===== src/rtl/regfile_writeback_buffer.sv =====
// Writeback FIFO in front of the register file write port, with youngest-first
// forwarding of pending writes to the three read-address queries.
module regfile_writeback_buffer #(
  parameter  int DEPTH = 4,
  parameter  int AW    = 5,
  parameter  int DW    = 32,
  localparam int PW    = $clog2(DEPTH),
  localparam int CW    = PW + 1
) (
  input  logic          clock,
  input  logic          reset,
  input  logic          in_valid,
  output logic          in_ready,
  input  logic [AW-1:0] in_addr,
  input  logic [DW-1:0] in_data,
  input  logic          rf_hold,
  output logic          rf_enable,
  output logic [AW-1:0] rf_addr,
  output logic [DW-1:0] rf_data,
  input  logic [AW-1:0] qa_addr,
  input  logic [AW-1:0] qb_addr,
  input  logic [AW-1:0] qd_addr,
  output logic          fa_hit,
  output logic          fb_hit,
  output logic          fd_hit,
  output logic [DW-1:0] fa_data,
  output logic [DW-1:0] fb_data,
  output logic [DW-1:0] fd_data,
  output logic [CW-1:0] count,
  output logic          empty,
  output logic          full
);

  logic [AW-1:0] r_mem_addr [DEPTH];
  logic [DW-1:0] r_mem_data [DEPTH];
  logic [DEPTH-1:0] r_vld;
  logic [PW-1:0] r_wptr;
  logic [PW-1:0] r_rptr;
  logic [CW-1:0] r_count;
  logic          r_rf_enable;
  logic [AW-1:0] r_rf_addr;
  logic [DW-1:0] r_rf_data;

  logic          w_push;
  logic          w_pop;
  logic [AW-1:0] w_q     [3];
  logic          w_hit   [3];
  logic [DW-1:0] w_fdata [3];

  assign empty    = (r_count == '0);
  assign full     = (r_count == CW'(DEPTH));
  assign in_ready = !full;
  assign count    = r_count;
  assign w_push   = in_valid && !full;
  assign w_pop    = !empty && !rf_hold;

  assign rf_enable = r_rf_enable;
  assign rf_addr   = r_rf_addr;
  assign rf_data   = r_rf_data;

  // Queue storage: payload is never reset, only the occupancy state is.
  always_ff @(posedge clock) begin
    if (w_push) begin
      r_mem_addr[r_wptr] <= in_addr;
      r_mem_data[r_wptr] <= in_data;
    end
  end

  always_ff @(posedge clock or posedge reset) begin
    if (reset) begin
      r_wptr  <= '0;
      r_rptr  <= '0;
      r_count <= '0;
      r_vld   <= '0;
    end else begin
      for (int i = 0; i < DEPTH; i++) begin
        if (w_push && (r_wptr == PW'(i)))
          r_vld[i] <= 1'b1;
        else if (w_pop && (r_rptr == PW'(i)))
          r_vld[i] <= 1'b0;
      end
      if (w_push)
        r_wptr <= r_wptr + 1'b1;
      if (w_pop)
        r_rptr <= r_rptr + 1'b1;
      if (w_push && !w_pop)
        r_count <= r_count + 1'b1;
      else if (!w_push && w_pop)
        r_count <= r_count - 1'b1;
    end
  end

  // Write-port stage: one enable pulse per drained entry.
  always_ff @(posedge clock or posedge reset) begin
    if (reset) begin
      r_rf_enable <= 1'b0;
      r_rf_addr   <= '0;
      r_rf_data   <= '0;
    end else begin
      r_rf_enable <= w_pop;
      if (w_pop) begin
        r_rf_addr <= r_mem_addr[r_rptr];
        r_rf_data <= r_mem_data[r_rptr];
      end
    end
  end

  assign w_q[0] = qa_addr;
  assign w_q[1] = qb_addr;
  assign w_q[2] = qd_addr;

  // Walk oldest to youngest starting at the read pointer so the last match wins.
  always_comb begin
    logic [PW-1:0] idx;
    idx = '0;
    for (int p = 0; p < 3; p++) begin
      w_hit[p]   = r_rf_enable && (r_rf_addr == w_q[p]);
      w_fdata[p] = w_hit[p] ? r_rf_data : '0;
      for (int k = 0; k < DEPTH; k++) begin
        idx = r_rptr + PW'(k);
        if (r_vld[idx] && (r_mem_addr[idx] == w_q[p])) begin
          w_hit[p]   = 1'b1;
          w_fdata[p] = r_mem_data[idx];
        end
      end
    end
  end

  assign fa_hit  = w_hit[0];
  assign fb_hit  = w_hit[1];
  assign fd_hit  = w_hit[2];
  assign fa_data = w_fdata[0];
  assign fb_data = w_fdata[1];
  assign fd_data = w_fdata[2];

endmodule


===== config.mk =====
export PLATFORM = ihp-sg13g2
export DESIGN_NAME = regfile_writeback_buffer
export DESIGN_NICKNAME = d
export VERILOG_FILES = /design/src/rtl/regfile_writeback_buffer.sv
export SDC_FILE = /design/constraint.sdc
export NUM_CORES = 1
export LEC_CHECK = 0
export ABC_AREA = 1
export ABC_CLOCK_PERIOD_IN_PS = 1700
export BUFFER_PORTS_ARGS = -buffer_cell sg13g2_buf_2
export CAP_MARGIN = 40
export CORE_MARGIN = 35
export CORE_UTILIZATION = 30
export DETAILED_ROUTE_END_ITERATION = 16
export HOLD_SLACK_MARGIN = 0.05
export SLEW_MARGIN = 20
export SYNTH_ARGS = -nofsm -noshare
export SYNTH_HDL_FRONTEND = slang
export SYNTH_SLANG_ARGS = --single-unit

===== constraint.sdc =====
create_clock -name clock -period 1.7 [get_ports clock]
set_input_delay 0.255 -clock clock [delete_from_list [all_inputs] [get_ports clock]]
set_output_delay 0.255 -clock clock [all_outputs]
set_load 0.01 [all_outputs]

[After elaboration in Yosys (flattened, before gate mapping)]
Memory sizes are Yosys's and may differ from the RTL's.
Cells that the tools add are included.
Storage, ports and cells
  bits in registers: 49
  memory bits (writable): 148
  input port bits: 56
  output and inout bits: 143
  logic and storage cells: 131
  memories kept: 2
Memories
  r_mem_data: depth 4, width 32, rd ports 4, clocked after Yosys merged registers in 0, wr ports 1, line 35  | logic [DW-1:0] r_mem_data [DEPTH];
  r_mem_addr: depth 4, width 5, rd ports 4, clocked after Yosys merged registers in 0, wr ports 1, line 34  | logic [AW-1:0] r_mem_addr [DEPTH];
Cells by class
  $add $sub $neg: 6
  $lt $le $gt $ge: 4
  equality and inequality tests: 22
  multiplexer cells: 47
  reductions and logical operators: 40
Operators with widths (number)
  2-to-1 mux 32 bit: 15
  equality test 5 bit: 15
  logical AND 1 bit: 27
  2-to-1 mux 1 bit: 26
  < comparator 2 x 3 -> 1 bit, second input constant: 4
  nonzero test 2 bit: 5
  binary-select mux 1 bit (select 2 bit): 4
  equality test 2 bit, second input constant: 4
  2-to-1 mux 3 bit: 2
  logical NOT 1 bit: 5
  adder 2 x 1 -> 2 bit, second input constant: 2
  adder 2 bit, second input constant: 2
  equality test 2 x 1 -> 1 bit, second input constant: 2
  logical NOT 2 bit: 2
  adder 3 x 1 -> 3 bit, second input constant: 1
  equality test 3 bit, second input constant: 1
  logical NOT 3 bit: 1
  subtractor 3 x 1 -> 3 bit, second input constant: 1

[Longest topological paths before layout]
Gate-level depths: netlist (run 1).
  depth in word-level cells: 7
  mapped depth: 19
  gate-level depth less buffers: 15

[Worst setup path before layout (run 1)]
OpenSTA, ideal clock, no wires.
  kind: reg2out
  start point: reg r_rptr[0]
  end point: out fa_data[4]
  arrival: 1.450 ns
  data required time: 1.445 ns
  slack: -0.005 ns
  stages on the path, launching flop included: 15
  path buffers: 5
  path through: dfrbpq_1 buf_16 buf_16 xor2_1 buf_8 buf_16 nor2_2 a21oi_2 xnor2_1 nor3_1 nand2_2 inv_8 buf_16 nor2_1 a21oi_1
Between the ends
  word-level cells in the longest chain between the ends: 7
  elaborated cells on any way between the ends: 25
  classes of those cells: add/sub: 3; eq/ne: 4; mux: 12; reduce/logical: 4; memory: 2
RTL lines
  start, declared: line 38  | logic [PW-1:0] r_rptr;
  start signal, assigned: line 85  | r_rptr <= r_rptr + 1'b1;
  adder 2 x 1 -> 2 bit, or another cell as far along: line 120  | idx = r_rptr + PW'(k);
  memory (4 x 5 bit), or another cell as far along
  equality test 5 bit, or another cell as far along: line 121  | if (r_vld[idx] && (r_mem_addr[idx] == w_q[p])) begin
  logical AND 1 bit / 2-to-1 mux 32 bit (equally long branches): line 121
  2-to-1 mux 32 bit (2 in series): line 121
  2-to-1 mux 32 bit *: line 121
  end, declared: line 26  | output logic [DW-1:0] fa_data,
Mark *: on every way between the ends. The rest lies on a longest branch, timed or not. The select of a mux whose other input is x is not followed.

[Worst setup path after layout (run 1)]
  start point: reg r_rptr[0]
  end point: out fa_data[17]
The elaborated chain is that of the path after synthesis.

==> results of run 1 <==
-- layout by cell type (no fill, tap or decap), types with 5 or more instances in the layout --
cell	instances
sg13g2_a21o_1	5
sg13g2_a21oi_1	105
sg13g2_a21oi_2	46
sg13g2_buf_1	439
sg13g2_buf_16	88
sg13g2_buf_2	250
sg13g2_buf_4	68
sg13g2_buf_8	188
sg13g2_dfrbpq_1	195
sg13g2_inv_1	174
sg13g2_inv_8	5
sg13g2_mux2_1	34
sg13g2_nand2_1	518
sg13g2_nand2_2	277
sg13g2_nand2b_1	116
sg13g2_nand2b_2	8
sg13g2_nand3_1	179
sg13g2_nor2_1	136
sg13g2_nor2_2	20
sg13g2_nor2b_1	30
sg13g2_nor3_1	7
sg13g2_nor3_2	7
sg13g2_o21ai_1	537
sg13g2_tiehi	148
sg13g2_xnor2_1	45
sg13g2_xor2_1	10
-- metrics by stage --
step                      setup TNS, ns  setup WS [ns]  power [mW]
after floorplan                       0       0.001731       24.14
after global placement           -33.76        -0.4241       32.69
after detailed placement         -35.88        -0.4844       33.03
after CTS                        -61.75        -0.6672       40.83
after global routing             -76.78        -0.8417       45.47
final                            -60.02        -0.6674       42.83
-- cells by family after synthesis --
| family | Yosys count | share of synthesized area |
|---|---|---|
| simple gates | 1306 | 0.3284 |
| compound gates | 695 | 0.1944 |
| buf+inv | 444 | 0.1482 |
| flops | 197 | 0.2867 |
| xor+xnor | 55 | 0.02372 |
| mux | 34 | 0.01833 |
| other cells | 1 | 0.0002156 |
-- worst min-delay path, delay by kind of cell --
kind / cells / cell delay, ns
AOI/OAI and AO/OA: 1 / 0.07
buffers and inverters: 2 / 0.13
-- layer usage --
layer / up-vias / GRT usage / part of all wire
Metal1: 10690 / - / -
Metal2: 9273 / 0.1681 / 0.45
Metal3: 695 / 0.1440 / 0.50
Metal4: 14 / 0.002766 / 0.049
Metal5: - / 0 / 0.0012
-- power groups by stage --
stage	clock network (mW)	logic, mW	registers (mW)
4_1_cts	5.99	24.4	10.5
2_1_floorplan	0	14.0	10.1
3_5_place_dp	0	22.5	10.5
3_3_place_gp	0	22.2	10.4
5_1_grt	6.18	28.6	10.7
6_report	5.98	26.4	10.5
-- sequential cells by signal (all words and copies together), names as in the netlist --
| register | flops |
|---|---|
| r_mem_data | 128 |
| rf_addr | 5 |
| rf_enable | 1 |
| r_mem_addr | 20 |
| count | 3 |
| r_wptr | 2 |
| r_vld | 4 |
| rf_data | 32 |
| r_rptr | 2 |
-- final cells by class --
type,count,area [um2],share of cell area
tie,148,1074,0.02332
clock inverter,5,27.22,0.0005909
timing repair buffer,984,12640,0.2745
multi-input combinational,2090,19320,0.4194
clock buffer,49,2223,0.04826
sequential,197,9654,0.2096
inverter,180,1119,0.02431
-- path summary, 6_finish.rpt --
path,startpoint,end,slack [ns],depth (start not counted)
worst min register to register,r_mem_data[2][8],r_mem_data[2][8],0.28,2
min in group asynchronous,reset,rf_addr[2],0.46,2
max in group asynchronous,reset,r_rptr[1],0.99,4
worst max-delay path,r_rptr[0],fa_data[17],-0.67,21
worst max register to register,r_rptr[0],rf_data[19],-0.61,29
worst min-delay path,in_data[26],r_mem_data[2][26],0.19,3
-- timing repair --
item / 4_1_cts / 5_1_grt
resized for setup: 170 / 153
setup endpoints to repair: 103 / 106
pin swaps: 50 / 62
setup buffers: 38 / 42
==> impl_metrics.json, run 1 <==
{
  "totalWireLength_um": 103100,
  "final-max-slew-violation-count": 0,
  "overall_die_area_mm2": 0.1640,
  "finalHoldWorstSlack_ns": 0.1931,
  "cp_slowest_stage_delay_ns": 0.19,
  "gr-total-overflow": 0,
  "failed_checks": "max-fanout violations, negative setup slack",
  "wl_metal3_um": 51240,
  "globalplace.congestion": 0.5345,
  "fin_util": 0.4186,
  "netlist-cell-type-count": 34,
  "netlist_top_cells_area": "sg13g2_dfrbpq_1, sg13g2_o21ai_1, sg13g2_nand2_1",
  "cts.sinks": 197,
  "final.min_clock_period_ns": 2.367,
  "vias": 20670,
  "number_of_max_fanout_violations_in_the_final_report": 1,
  "power_switching_share": 0.4090,
  "crit_path_max_fanout": 8,
  "drc_errors": 0,
  "p_clk_frac": 0.140,
  "num-nets-final": 3706,
  "ys.warnings.count": 1,
  "final.period_utilization": 1.393,
  "max-cap-violations": 0,
  "power.switching_mw": 17.52,
  "postSynthAreaPerCell_um2": 12.32,
  "drive_above_1_share": 0.2647,
  "clkLatencyLatePin_ns": 0.30,
  "run_status": "finished with violations",
  "route.detailed.vias_per_inst": 5.658,
  "core_region_area_mm2": 0.1100,
  "dpl-instance-area_mm2": 0.04038,
  "place_inst": 3531,
  "worstSetupEndpointType": "output port",
  "synth_sequential_area_ratio": 0.2867,
  "ffs_latches_synth": 197,
  "diodes": 0,
  "timing.slew.headroom": 0.8444,
  "nFillCells": 6956,
  "critPathTopFamily": "simple AND/OR/NAND/NOR gates",
  "static-leakage-power_nw": 4378,
  "fin_worst_skew_ns": 0.008980,
  "cp_num_buf_inv": 8,
  "post-dp-hpwl_um": 85310,
  "ys_dominant_reg_cell": "sg13g2_dfrbpq_1",
  "cts_tree": "built",
  "initialDrtViolationCount": 1268,
  "timing.critical_path.arrival_ns": 2.11,
  "grt_antenna_before_repair": 0,
  "die_w_um": 405.0,
  "globalRouteTotalUtil": 0.07831,
  "antenna_left": 0,
  "report.final.setup_viol": 100,
  "ctsHtreeMaxLevel": 5,
  "die-height_um": 405.0,
  "netlist_top_cells_count": "sg13g2_nand2_1, sg13g2_o21ai_1, sg13g2_nand2_2",
  "numPortBuffers": 198,
  "detail_route.first_pass.iterations": 5,
  "timing.critical_path.slowest_stage_cell": "sg13g2_dfrbpq_2",
  "ctsRootBufferMaster": "sg13g2_buf_16",
  "metal4RoutedLength_um": 5101,
  "worst_slack_ns": -0.6674,
  "peakVddDrop_uv": 60050,
  "timing_worst_setup_path_type": "reg -> out",
  "flow.area_growth_from_synthesis_pct": 36.85,
  "cts_hold_repair.buffers": 0,
  "yosys.cell_count.top_type": "sg13g2_nand2_1",
  "synth_cells": 2732,
  "numCtsBuffers": 49,
  "report.final.hold_viol_count": 0,
  "setup_repair_after_global_routing_missed_its_margin": "yes",
  "synth_area_leader_cell": "sg13g2_dfrbpq_1",
  "intPower_mw": 25.31,
  "ordered_list_of_cells_on_the_worst_path": "buf_8, buf_16, inv_16, buf_16, nand2_2, nand3_1, nand2_2, nand2_2, nand2_2, nand2_2, nor2_2, nand2_2, buf_8, buf_16, buf_8, o21ai_1, nand3_1, nand2b_1, nand2_2, nand2_2, buf_8",
  "detail_route.wirelength.metal2_um": 46610,
  "critical_path.most_common_cell": "sg13g2_nand2_2",
  "grt_first_pass_wirelength_um": 147700,
  "pin_count_of_the_biggest_net_entering_global_routing": 17,
  "clkSlewWorstSetupHoldPaths_ns": 0.02,
  "post-route-cell-area_mm2": 0.04606,
  "max_clock_freq_ghz": 0.4224,
  "max_slew.worst_pin.slew_ns": 0.3902,
  "taps": 0,
  "cts_buffer_depth": 3,
  "start_util": 0.3059,
  "layoutNonFillerInstCount": 3653,
  "power.sequential.fraction": 0.245,
  "fp-row-count": 87,
  "number_of_global_route_vias_before_repair": 20350,
  "type_of_the_most_critical_hold_path": "in -> reg",
  "critPathRequiredTime_ns": 1.44,
  "synth_top_area_share": 0.2867,
  "ioPinCount": 199,
  "comb_power_share": 0.616,
  "mapped_cell_area_mm2": 0.03366,
  "power_density_mw_per_mm2": 929.9,
  "wl_per_instance_um": 28.22,
  "worst_setup_path_start_kind": "flip-flop"
}
No activity file was read; power rests on OpenSTA's default activity.
==> inputs of run 2 (changes only) <==
--- a/config.mk
+++ b/config.mk
@@ -13,6 +13,7 @@
 export CORE_UTILIZATION = 30
 export DETAILED_ROUTE_END_ITERATION = 16
 export HOLD_SLACK_MARGIN = 0.05
+export REMOVE_ABC_BUFFERS = 1
 export SLEW_MARGIN = 20
 export SYNTH_ARGS = -nofsm -noshare
 export SYNTH_HDL_FRONTEND = slang
==> impl_metrics.json, run 2 (same netlist as run 1, synthesis figures left out) <==
{
  "run_status": "finished with violations",
  "failed_checks": "max-fanout violations, negative setup slack",
  "die-height_um": 405.0,
  "power_density_mw_per_mm2": 909.3,
  "overall_die_area_mm2": 0.1640,
  "reg2reg_slack_ns": 0.03,
  "cp_num_buf_inv": 8,
  "cts.sinks": 197,
  "clkSlewWorstSetupHoldPaths_ns": 0.03,
  "numPortBuffers": 198,
  "max_clock_freq_ghz": 0.4233,
  "timing_worst_setup_path_type": "reg -> out",
  "wl_metal3_um": 46570,
  "worstSetupEndpointType": "output port",
  "peakVddDrop_uv": 23550,
  "core_region_area_mm2": 0.1100,
  "largest_register_ff_count": 128,
  "flow.area_growth_from_synthesis_pct": 37.25,
  "worst_setup_path_start_kind": "flip-flop",
  "critPathRequiredTime_ns": 1.44,
  "mostFrequentLayoutCell": "sg13g2_o21ai_1",
  "critPathTopFamily": "buffers and inverters",
  "power.total_mw": 42.00,
  "diodes": 0,
  "dp_worst_setup_slack_ns": -0.4219,
  "detail_route.first_pass.iterations": 5,
  "final-max-slew-violation-count": 0,
  "globalRouteTotalUtil": 0.07874,
  "timing.critical_path.slowest_stage_cell": "sg13g2_dfrbpq_2",
  "fin_util": 0.4199,
  "pin_count_of_the_biggest_net_entering_global_routing": 17,
  "critical_path.most_common_cell": "sg13g2_nand2_2",
  "worst_slack_ns": -0.6621,
  "gr-total-overflow": 0,
  "crit_path_max_fanout": 8,
  "numCtsBuffers": 49,
  "fin_worst_skew_ns": 0.009029,
  "number_of_max_fanout_violations_in_the_final_report": 1,
  "static-leakage-power_nw": 4385,
  "ioPinCount": 199,
  "wl_per_instance_um": 28.20,
  "start_util": 0.3059,
  "grt_antenna_before_repair": 0,
  "clkLatencyLatePin_ns": 0.31,
  "final.period_utilization": 1.389,
  "report.final.hold_viol_count": 0,
  "timing.slew.headroom": 0.8645,
  "layoutNonFillerInstCount": 3605,
  "commonest_cells_after_routing_fill_and_taps_aside": "sg13g2_o21ai_1, sg13g2_nand2_1, sg13g2_buf_1",
  "ordered_list_of_cells_on_the_worst_path": "buf_8, buf_16, nand2_2, o21ai_1, buf_2, nor2_2, a21oi_2, buf_1, xnor2_1, nor3_2, nand2_2, inv_8, buf_16, buf_16, a21oi_2, nand2_2, nand2_2, buf_8",
  "totalWireLength_um": 101700,
  "place_inst": 3476,
  "initialDrtViolationCount": 1169,
  "fp-row-count": 87,
  "taps": 0,
  "vias": 20570,
  "timing.critical_path.arrival_ns": 2.11,
  "post-dp-hpwl_um": 82480,
  "drive_above_1_share": 0.2671,
  "type_of_the_most_critical_hold_path": "in -> reg",
  "final.min_clock_period_ns": 2.362,
  "route.detailed.vias_per_inst": 5.706,
  "setup_repair_after_global_routing_missed_its_margin": "yes",
  "metal4RoutedLength_um": 4895,
  "drc_errors": 0,
  "die_w_um": 405.0,
  "cp_slowest_stage_delay_ns": 0.24,
  "nFillCells": 6934,
  "grt_first_pass_wirelength_um": 148400,
  "cts_tree": "built",
  "report.final.setup_viol": 99,
  "ctsRootBufferMaster": "sg13g2_buf_16",
  "number_of_global_route_vias_before_repair": 20000,
  "cts_buffer_depth": 3,
  "ctsHtreeMaxLevel": 5,
  "cts_hold_repair.buffers": 0,
  "antenna_left": 0,
  "max_slew.worst_pin.slew_ns": 0.3398,
  "detail_route.wirelength.metal2_um": 50130,
  "globalplace.congestion": 0.5453,
  "regMostFlops": "r_mem_data",
  "timing.setup.tns_ns": -60.01,
  "max-cap-violations": 0,
  "num-nets-final": 3658
}
==> run 2: cell count changes in the layout (fill, tap and decap cells not counted), sizes merged <==
| cell | delta |
|---|---|
| buf | -48 |
==> run 2: report_power, final <==
part | internal (mW) | switching (mW) | total (mW)
Clock | 4.19 | 1.81 | 6.01
Sequential | 9.29 | 1.07 | 10.4
Combinational | 11.5 | 14.1 | 25.6
==> run 2: worst min-delay path: stages <==
cell            delay, ns
sg13g2_buf_2         0.06
sg13g2_inv_1         0.07
sg13g2_o21ai_1       0.07
==> run 2: metal layers <==
| metal | part of all wire | GRT usage | up-vias |
|---|---|---|---|
| Metal1 | - | - | 10560 |
| Metal2 | 0.49 | 0.1845 | 9345 |
| Metal3 | 0.46 | 0.1329 | 650 |
| Metal4 | 0.048 | 0.002062 | 13 |
| Metal5 | 0.00076 | 0 | - |
==> run 2: metrics by stage <==
step           hold WS (ns)  area [um2]
2_1_floorplan        0.2679       30810
3_3_place_gp         0.2773       40230
3_5_place_dp         0.2808       40230
4_1_cts              0.1261       45080
5_1_grt              0.1148       46190
6_report             0.1765       46190
==> run 2: worst paths after layout <==
path | from | end | cells after the start
max in group asynchronous | reset | rf_data[29] | 4
setup / recovery | r_rptr[0] | fa_data[30] | 18
hold / removal | in_addr[3] | r_mem_addr[0][3] | 3
min in group asynchronous | reset | rf_data[6] | 2
hold reg to reg | r_mem_data[2][19] | r_mem_data[2][19] | 2
setup reg to reg | r_rptr[0] | rf_data[2] | 10
==> run 2: final cells by class <==
| class | instances | area, um2 | share of cell area |
|---|---|---|---|
| multi-input combinational | 2090 | 19520 | 0.4226 |
| timing repair buffer | 936 | 12570 | 0.2721 |
| sequential | 197 | 9654 | 0.2090 |
| clock buffer | 49 | 2223 | 0.04811 |
| inverter | 180 | 1127 | 0.02439 |
| tie | 148 | 1074 | 0.02325 |
| clock inverter | 5 | 27.22 | 0.0005892 |
==> run 2: what timing repair did <==
item,CTS,global route
setup endpoints to repair,101,128
gates resized for setup,227,125
setup buffers,58,24
pin swaps,76,77
==> inputs of run 3 (changes only) <==
--- a/config.mk
+++ b/config.mk
@@ -9,10 +9,12 @@
 export ABC_CLOCK_PERIOD_IN_PS = 1700
 export BUFFER_PORTS_ARGS = -buffer_cell sg13g2_buf_2
 export CAP_MARGIN = 40
+export CORE_ASPECT_RATIO = 1.2
 export CORE_MARGIN = 35
 export CORE_UTILIZATION = 30
 export DETAILED_ROUTE_END_ITERATION = 16
 export HOLD_SLACK_MARGIN = 0.05
+export PLACE_DENSITY = 0.48
 export REMOVE_ABC_BUFFERS = 1
 export SLEW_MARGIN = 20
 export SYNTH_ARGS = -nofsm -noshare
==> impl_metrics.json, run 3 (same netlist as run 1, synthesis figures left out) <==
{
  "initialDrtViolationCount": 1334,
  "max_slew.worst_pin.slew_ns": 0.3745,
  "antenna_left": 0,
  "timing_worst_setup_path_type": "reg -> out",
  "die_w_um": 375.8,
  "grt_first_pass_wirelength_um": 154200,
  "detail_route.first_pass.iterations": 4,
  "pin_count_of_the_biggest_net_entering_global_routing": 17,
  "timing.slew.headroom": 0.8506,
  "finalHoldWorstSlack_ns": 0.1867,
  "vias": 20860,
  "place_inst": 3482,
  "critPathRequiredTime_ns": 1.44,
  "run_status": "finished with violations",
  "power_density_mw_per_mm2": 921.0,
  "max_clock_freq_ghz": 0.4263,
  "regMostFlops": "r_mem_data",
  "crit_path_max_fanout": 8,
  "max-cap-violations": 0,
  "globalRouteTotalUtil": 0.08254,
  "final.min_clock_period_ns": 2.346,
  "groute.layer.metal2.usage": 0.2064,
  "worstSetupEndpointType": "output port",
  "grt_antenna_before_repair": 0,
  "wl_per_instance_um": 29.35,
  "post-dp-hpwl_um": 87930,
  "number_of_global_route_vias_before_repair": 20120,
  "seqCellArea_mm2": 0.009656,
  "largest_register_ff_count": 128,
  "cp_startpoint": "r_rptr[0]",
  "drc_errors": 0,
  "min_from": "in_data[19]",
  "numCtsBuffers": 49,
  "route.detailed.vias_per_inst": 5.747,
  "fin_worst_skew_ns": 0.04407,
  "static-leakage-power_nw": 4387,
  "report.final.hold_viol_count": 0,
  "num-nets-final": 3683,
  "cts_tree": "built",
  "drive_above_1_share": 0.2683,
  "worst_slack_ns": -0.6459,
  "type_of_the_most_critical_hold_path": "in -> reg",
  "gr-total-overflow": 0,
  "taps": 0,
  "numPortBuffers": 198,
  "die-height_um": 436.9,
  "peakVddDrop_uv": 24300,
  "overall_die_area_mm2": 0.1642,
  "start_util": 0.3038,
  "report.final.setup_viol": 99,
  "timing.critical_path.arrival_ns": 2.09,
  "number_of_max_fanout_violations_in_the_final_report": 1,
  "core_region_area_mm2": 0.1108,
  "worstReg2RegStart": "r_rptr[0]",
  "cts.sinks": 197,
  "ctsHtreeMaxLevel": 5,
  "diodes": 0,
  "clkLatencyLatePin_ns": 0.34,
  "worst_setup_path_start_kind": "flip-flop",
  "layoutNonFillerInstCount": 3630,
  "commonest_cells_after_routing_fill_and_taps_aside": "sg13g2_o21ai_1, sg13g2_nand2_1, sg13g2_buf_1",
  "failed_checks": "max-fanout violations, negative setup slack",
  "final.period_utilization": 1.380,
  "cts_buffer_depth": 3,
  "multi_input_comb_area_mm2": 0.01946,
  "fp-row-count": 96,
  "setup_repair_after_global_routing_missed_its_margin": "yes",
  "final-max-slew-violation-count": 0,
  "totalWireLength_um": 106500,
  "flow.area_growth_from_synthesis_pct": 37.46,
  "grtUsagemetal3": 0.1285,
  "gr-usage-metal4": 0.003326,
  "ctsRootBufferMaster": "sg13g2_buf_16",
  "mostFrequentLayoutCell": "sg13g2_o21ai_1",
  "ioPinCount": 199,
  "globalplace.congestion": 0.5199,
  "routing_layer_with_the_top_usage_in_global_route": "Metal2",
  "nFillCells": 7169,
  "clkSlewWorstSetupHoldPaths_ns": 0.02
}
## run 3: per-stage QoR
stage	area (um2)	TNS [ns]	total power [mW]	util	setup WS (ns)
finish	46270	-58.89	42.61	0.4176	-0.6459
detailed placement	39840	-42.62	32.87	0.3596	-0.5596
global placement	39840	-40.04	32.64	0.3596	-0.5557
CTS	44580	-64.56	41.31	0.4025	-0.6920
floorplan	30810	-743.73	20.64	-	-5.652
global route	46270	-80.78	45.49	0.4176	-0.8801
## run 3: per-layer routing
metal   wire, um  vias to the layer above
Metal3     45210                      682
Metal4      5158                       10
Metal5        49                        -
Metal1         -                    10600
Metal2     56130                     9573
## run 3: worst paths after layout
kind | to | slack, ns | cells after the start
worst max-delay path | fd_data[15] | -0.65 | 18
worst min-delay path | r_mem_data[3][19] | 0.19 | 3
worst max register to register | rf_data[25] | 0.13 | 8
worst min register to register | r_mem_data[2][24] | 0.29 | 2
max in group asynchronous | rf_data[23] | 0.89 | 3
min in group asynchronous | rf_data[27] | 0.45 | 2
## run 3: final cells by class
class / instances / share of cell area
inverter: 180 / 0.02479
tie: 148 / 0.02322
multi-input combinational: 2090 / 0.4206
clock buffer: 49 / 0.04804
sequential: 197 / 0.2087
clock inverter: 5 / 0.0005883
timing repair buffer: 961 / 0.2740
## run 3: repair_timing
| action | CTS | global route |
|---|---|---|
| hold endpoints to repair | 0 | 42 |
| setup buffers | 52 | 32 |
| pin swaps | 67 | 73 |
| hold buffers | 0 | 13 |
| gates resized for setup | 223 | 152 |
| setup endpoints to repair | 99 | 145 |
## run 3: report_power, final
part           switching [mW]  total, mW  internal [mW]
clock                    1.83       6.03           4.19
combinational            14.3       26.2           11.8
sequential               1.13       10.4           9.29
## run 3: critical path, cell delays in order, from the launching register on
cell and delay (ns):
sg13g2_dfrbpq_2 0.20, sg13g2_buf_16 0.10, sg13g2_buf_8 0.09, sg13g2_nand2_1 0.05
sg13g2_nand3_1 0.15, sg13g2_nand2_2 0.10, sg13g2_nand2_2 0.05, sg13g2_nand2_1 0.08
sg13g2_nand2_2 0.06, sg13g2_nor2_2 0.10, sg13g2_nand2_2 0.13, sg13g2_buf_8 0.12
sg13g2_buf_2 0.09, sg13g2_o21ai_1 0.05, sg13g2_nand3_1 0.15, sg13g2_nand2b_1 0.09
sg13g2_nand2_2 0.06, sg13g2_nand2_2 0.04, sg13g2_buf_2 0.09
